[src/rtl/pht_port_sched.sv]
// Meta-predictor PHT port scheduler: shares one single-port SRAM between
// fetch-stage lookups and a queue of mem-stage 2-bit counter updates,
// and clears the table after reset.
module pht_port_sched #(
    parameter int unsigned IDX_W   = 10,
    parameter int unsigned Q_DEPTH = 4
) (
    input  logic             clk,
    input  logic             rst,
    input  logic             stall,
    input  logic             pred_req,
    input  logic [31:0]      pred_pc,
    output logic             pred_ready,
    output logic             pred_valid,
    output logic             pred_sel,
    input  logic             upd_req,
    input  logic [31:0]      upd_pc,
    input  logic             upd_local,
    output logic             upd_ready,
    output logic             busy,
    output logic [IDX_W-1:0] mem_addr,
    output logic             mem_rd,
    output logic             mem_wr,
    output logic [1:0]       mem_wdata,
    input  logic [1:0]       mem_rdata
);

    localparam int unsigned PTR_W = (Q_DEPTH > 1) ? $clog2(Q_DEPTH) : 1;
    localparam int unsigned CNT_W = PTR_W + 1;

    typedef enum logic [1:0] {
        ST_CLEAR  = 2'd0,
        ST_IDLE   = 2'd1,
        ST_UPD_WB = 2'd2
    } state_t;

    typedef struct packed {
        logic [IDX_W-1:0] idx;
        logic             to_local;
    } upd_entry_t;

    state_t           state_q, state_d;
    logic [IDX_W-1:0] clr_cnt_q, clr_cnt_d;
    logic [PTR_W-1:0] wr_ptr_q, wr_ptr_d;
    logic [PTR_W-1:0] rd_ptr_q, rd_ptr_d;
    logic [CNT_W-1:0] cnt_q, cnt_d;
    logic             pred_valid_q, pred_valid_d;
    logic             sel_hold_q, sel_hold_d;

    upd_entry_t       fifo_q [Q_DEPTH];
    upd_entry_t       head_c;
    upd_entry_t       push_entry_c;
    logic             q_full_c;
    logic             q_empty_c;
    logic             accept_c;
    logic             push_c;
    logic             pop_c;
    logic [1:0]       sat_c;
    logic             unused_c;

    // Only the low IDX_W PC bits index the table.
    assign unused_c = ^{pred_pc[31:IDX_W], upd_pc[31:IDX_W]};

    assign q_full_c     = (cnt_q == CNT_W'(Q_DEPTH));
    assign q_empty_c    = (cnt_q == CNT_W'(0));
    assign head_c       = fifo_q[rd_ptr_q];
    assign push_entry_c = {upd_pc[IDX_W-1:0], upd_local};

    // Saturating step of the counter read back for the head update.
    always_comb begin
        sat_c = mem_rdata;
        if (head_c.to_local) begin
            if (mem_rdata != 2'b11) sat_c = mem_rdata + 2'd1;
        end else begin
            if (mem_rdata != 2'b00) sat_c = mem_rdata - 2'd1;
        end
    end

    // Next-state and SRAM port arbitration.
    always_comb begin
        state_d    = state_q;
        clr_cnt_d  = clr_cnt_q;
        mem_rd     = 1'b0;
        mem_wr     = 1'b0;
        mem_addr   = '0;
        mem_wdata  = 2'b00;
        pred_ready = 1'b0;
        upd_ready  = 1'b0;
        busy       = 1'b0;
        accept_c   = 1'b0;
        pop_c      = 1'b0;

        case (state_q)
            ST_CLEAR: begin
                busy      = 1'b1;
                mem_wr    = 1'b1;
                mem_addr  = clr_cnt_q;
                mem_wdata = 2'b01;
                clr_cnt_d = clr_cnt_q + IDX_W'(1);
                if (clr_cnt_q == {IDX_W{1'b1}}) state_d = ST_IDLE;
            end
            ST_IDLE: begin
                pred_ready = ~q_full_c;
                upd_ready  = ~q_full_c;
                accept_c   = pred_req & ~q_full_c & ~stall;
                if (accept_c) begin
                    mem_rd   = 1'b1;
                    mem_addr = pred_pc[IDX_W-1:0];
                end else if (!q_empty_c) begin
                    mem_rd   = 1'b1;
                    mem_addr = head_c.idx;
                    state_d  = ST_UPD_WB;
                end
            end
            ST_UPD_WB: begin
                upd_ready = ~q_full_c;
                mem_wr    = 1'b1;
                mem_addr  = head_c.idx;
                mem_wdata = sat_c;
                pop_c     = 1'b1;
                state_d   = ST_IDLE;
            end
            default: begin
                state_d = ST_CLEAR;
            end
        endcase

        // Keep the SRAM quiet while reset is asserted.
        if (!rst) begin
            mem_rd    = 1'b0;
            mem_wr    = 1'b0;
            mem_addr  = '0;
            mem_wdata = 2'b00;
            accept_c  = 1'b0;
        end
    end

    // Update-queue pointer and occupancy bookkeeping.
    always_comb begin
        push_c   = upd_req & upd_ready;
        wr_ptr_d = wr_ptr_q;
        rd_ptr_d = rd_ptr_q;
        cnt_d    = cnt_q;
        if (push_c) wr_ptr_d = wr_ptr_q + PTR_W'(1);
        if (pop_c)  rd_ptr_d = rd_ptr_q + PTR_W'(1);
        case ({push_c, pop_c})
            2'b10:   cnt_d = cnt_q + CNT_W'(1);
            2'b01:   cnt_d = cnt_q - CNT_W'(1);
            default: cnt_d = cnt_q;
        endcase
    end

    // Selector returned the cycle after an accepted lookup, held otherwise.
    always_comb begin
        pred_valid   = pred_valid_q;
        pred_sel     = pred_valid_q ? mem_rdata[1] : sel_hold_q;
        pred_valid_d = accept_c;
        sel_hold_d   = pred_sel;
    end

    // Control state registers.
    always_ff @(posedge clk or negedge rst) begin
        if (!rst) begin
            state_q      <= ST_CLEAR;
            clr_cnt_q    <= '0;
            wr_ptr_q     <= '0;
            rd_ptr_q     <= '0;
            cnt_q        <= '0;
            pred_valid_q <= 1'b0;
            sel_hold_q   <= 1'b0;
        end else begin
            state_q      <= state_d;
            clr_cnt_q    <= clr_cnt_d;
            wr_ptr_q     <= wr_ptr_d;
            rd_ptr_q     <= rd_ptr_d;
            cnt_q        <= cnt_d;
            pred_valid_q <= pred_valid_d;
            sel_hold_q   <= sel_hold_d;
        end
    end

    // Queue storage; validity is tracked by the pointers, so no reset.
    always_ff @(posedge clk) begin
        if (push_c) fifo_q[wr_ptr_q] <= push_entry_c;
    end

endmodule

[config.mk]
export PLATFORM = ihp-sg13g2
export DESIGN_NAME = pht_port_sched
export DESIGN_NICKNAME = d
export VERILOG_FILES = /design/src/rtl/pht_port_sched.sv
export SDC_FILE = /design/constraint.sdc
export NUM_CORES = 1
export LEC_CHECK = 0
export BUFFER_PORTS_ARGS = -buffer_cell sg13g2_buf_2
export CELL_PAD_IN_SITES_DETAIL_PLACEMENT = 0
export CELL_PAD_IN_SITES_GLOBAL_PLACEMENT = 2
export CORE_MARGIN = 20
export CORE_UTILIZATION = 30
export CTS_BUF_LIST = sg13g2_buf_2 sg13g2_buf_4 sg13g2_buf_8
export CTS_CLUSTER_DIAMETER = 150
export DETAILED_ROUTE_END_ITERATION = 6
export GPL_TIMING_DRIVEN = 0
export PLACE_DENSITY_LB_ADDON = 0.3
export SYNTH_ARGS = -nofsm -noshare
export SYNTH_HDL_FRONTEND = slang
export SYNTH_SLANG_ARGS = --single-unit
[constraint.sdc]
create_clock -name clk -period 1.85 [get_ports clk]
set_input_delay 0.0925 -clock clk [delete_from_list [all_inputs] [get_ports clk]]
set_output_delay 0.0925 -clock clk [all_outputs]
set_load 0.02 [all_outputs]
==> out/metrics.json <==
{
  "failed_checks": "fanout limit",
  "path_class": "reg2out",
  "number_of_global_route_vias_before_repair": 2598,
  "max_fanout_violation_count": 1,
  "yosys.area.top_type": "sg13g2_dfrbpq_1",
  "synthTopCellsByArea": "sg13g2_dfrbpq_1 (53%), sg13g2_mux2_1 (15%), sg13g2_mux4_1 (7.0%)",
  "layout_setup_ws_ns": 0.150,
  "cellPowerDensity_mw_per_mm2": 770,
  "layout-area-overhead-vs-synth_pct": 23.3,
  "synth_top_area_share": 0.529,
  "antenna_cells": 0,
  "mostFrequentLayoutCell": "sg13g2_dfrbpq_1",
  "crit_path_largest_cell_delay_ns": 0.20,
  "max_slew_headroom": 0.853,
  "path_cells": "buf_8 > buf_2 > nor2_2 > buf_2 > a21o_1 > buf_1 > buf_4 > nand2_1 > a221oi_1 > buf_2",
  "leading_cell_types_in_the_layout_fill_and_taps_excluded": "sg13g2_dfrbpq_1 (65), sg13g2_buf_2 (54), sg13g2_mux2_1 (49)",
  "cp-end-kind": "output port",
  "die_area_sq_mm": 0.0330,
  "grt_max_degree": 17,
  "syn-instance-count": 281,
  "fin_util": 0.387,
  "worstSkewPairLatency_ns": 0.22,
  "io_pins": 91,
  "r2r.worst_path.cells": 10,
  "critical_path.most_common_cell": "sg13g2_buf_2",
  "run_status": "finished, violations left",
  "vias_per_cell": 5.60,
  "cts.sinks": 65,
  "grt_antenna_before_repair": 0,
  "worstSetupStartpointType": "flip-flop",
  "floorplan.die.width_um": 182,
  "clock_tree.buffer_depth": 2,
  "worst_hold_path_type": "in2reg",
  "post-route-period-util": 0.919,
  "finalSetupViolations": 0,
  "synth_seq_area_share": 0.529,
  "max_clock_freq_mhz": 588,
  "dieHeight_um": 182,
  "synthDistinctLibCells": 27,
  "hpwl_um": 9090,
  "post_route_cells_drive_above_1_share": 0.181,
  "cts_root_buffer": "sg13g2_buf_8",
  "global_route_wire_length_before_repair_um": 18200,
  "finish.net_count": 485,
  "gr-usage-all-layers": 0.0502,
  "drt_first_iter_violations": 95,
  "drcViolationCount": 0,
  "dr_total_vias": 2387,
  "core_rows": 36,
  "worst_clock_skew_ns": 0.00353,
  "clock_tree.htree_level_count": 4,
  "gp_congestion": 0.483,
  "start_util": 0.313,
  "grt_overflow_total": 0,
  "hold-path-cell-count": 2,
  "period_needed_ns": 1.70,
  "firstDrtPassIters": 4,
  "core_area_sq_mm": 0.0192,
  "worst_ep_required_time_ns": 1.76,
  "place.port_buffers": 46,
  "drt-total-wl_um": 11700,
  "synthesis.yosys.warnings": 1,
  "total_number_of_tap_cells": 0,
  "whs_ns": 0.0842,
  "worst_margin_slew_ns": 0.370,
  "slew_violations": 0,
  "synth.cell_area_sq_mm": 0.00602,
  "drtAntennaViolNets": 0,
  "critical-path-slowest-cell": "sg13g2_a221oi_1",
  "pre_cts_ws_ns": -0.148,
  "timing.critical_path.arrival_ns": 1.61,
  "syn_avg_cell_area_sq_um": 21.4,
  "postSynthRegisterBits": 65,
  "leakage_component_of_the_power_uw": 0.766,
  "drv_cap": 0,
  "timing.critical_path.fanout_max": 8,
  "cts_tree": "built",
  "post_cts_clock_slew_at_the_launch_and_capture_registers_of_the_worst_setup_and_hold_paths_ns": 0.03,
  "setup_repair_after_global_routing_missed_its_margin": "no",
  "hold_violations": 0,
  "cts_inserted_buffers": 17,
  "max-vdd-ir-drop_v": 0.00518,
  "post_drt_wl_per_cell_um": 27.6
}
==> path summary, 6_finish.rpt <==
check | slack [ns] | endpoint | from
max | 0.15 | mem_addr[1] | cnt_q[0]
min | 0.08 | fifo_q[3][9] | upd_pc[8]
max reg2reg | 0.23 | fifo_q[2][6] | cnt_q[0]
min reg2reg | 0.29 | clr_cnt_q[9] | clr_cnt_q[9]
max in group asynchronous | 1.32 | clr_cnt_q[9] | rst
min in group asynchronous | 0.23 | clr_cnt_q[4] | rst
==> layer usage <==
metal	up-vias	wire [um]	share of wire	GRT usage
Metal1	1315	-	-	-
Metal2	1060	6660	0.57	0.127
Metal3	12	5030	0.43	0.0793
Metal4	0	57	0.0049	0
Metal5	-	0	0	0
==> sequential cells by signal (all words and copies together), names as in the netlist <==
signal	cells
state_q	2
sel_hold_q	1
fifo_q	44
rd_ptr_q	2
clr_cnt_q	10
pred_valid	1
wr_ptr_q	2
cnt_q	3
==> where the power goes <==
group / total (uW) / internal, uW / switching [uW]
clock: 1110 / 692 / 421
combinational: 1650 / 907 / 739
sequential: 2960 / 2710 / 245
total: 5710 / 4310 / 1400
==> critical path, delay by kind of cell, from the launching register on <==
family                 cells  cell delay, ns
buffers and inverters      6            0.72
AO/OA/AOI/OAI              2            0.34
flip-flops                 1            0.18
AND/OR/NAND/NOR            2            0.14
==> Yosys cell counts <==
library cell	number
sg13g2_nand3b_1	3
sg13g2_buf_4	3
sg13g2_nor2_2	1
sg13g2_nand4_1	4
sg13g2_mux4_1	11
sg13g2_buf_8	1
sg13g2_nand2b_1	7
sg13g2_mux2_1	49
sg13g2_and2_1	4
sg13g2_o21ai_1	3
sg13g2_nand2_1	22
sg13g2_xor2_1	3
sg13g2_buf_1	9
sg13g2_a21o_1	4
sg13g2_nor2b_1	12
sg13g2_a21oi_1	29
sg13g2_inv_1	6
sg13g2_a22oi_1	2
sg13g2_xnor2_1	11
sg13g2_nor2_1	9
sg13g2_and3_1	1
sg13g2_dfrbpq_1	65
sg13g2_tiehi	1
sg13g2_a221oi_1	11
sg13g2_nor3_1	2
sg13g2_nand3_1	6
sg13g2_buf_2	2
==> logic make-up after synthesis <==
kind of cell	Yosys count	share of synthesized area
xor gates and xnor gates	14	0.0338
buffers and inverters	21	0.0304
and+or+nand+nor	71	0.102
AOI/OAI and AO/OA	49	0.0868
muxes	60	0.217
DFF	65	0.529
other	1	0.00121
==> area by class of cell <==
class                      instances  area (sq um)
buffer                            15           151
clock buffer                      17           401
clock inverter                    15          81.6
fill                            1249         11800
inverter                           6          32.7
multi-input combinational        194          2650
sequential                        65          3180
tie                               44           319
timing repair buffer              70           610
==> repair_timing <==
item                                    in CTS  in global routing
endpoints found under the setup margin      35                 25
hold buffers                                 0                  0
pin swaps                                    2                  1
setup buffers                                2                  0
endpoints found under the hold margin        0                  0
resized for setup                            3                  4
==> metrics by stage <==
stage / setup TNS (ns) / std cells / instance area (sq um) / power (uW)
2_1_floorplan: 0 / 324 / 6330 / 4120
3_3_place_gp: 0 / 370 / 6750 / 4570
3_5_place_dp: -4.09 / 392 / 6910 / 4630
4_1_cts: 0 / 426 / 7410 / 5780
5_1_grt: 0 / 426 / 7420 / 6020
6_report: 0 / 426 / 7420 / 5710
Power figures use the tool's default switching activity.
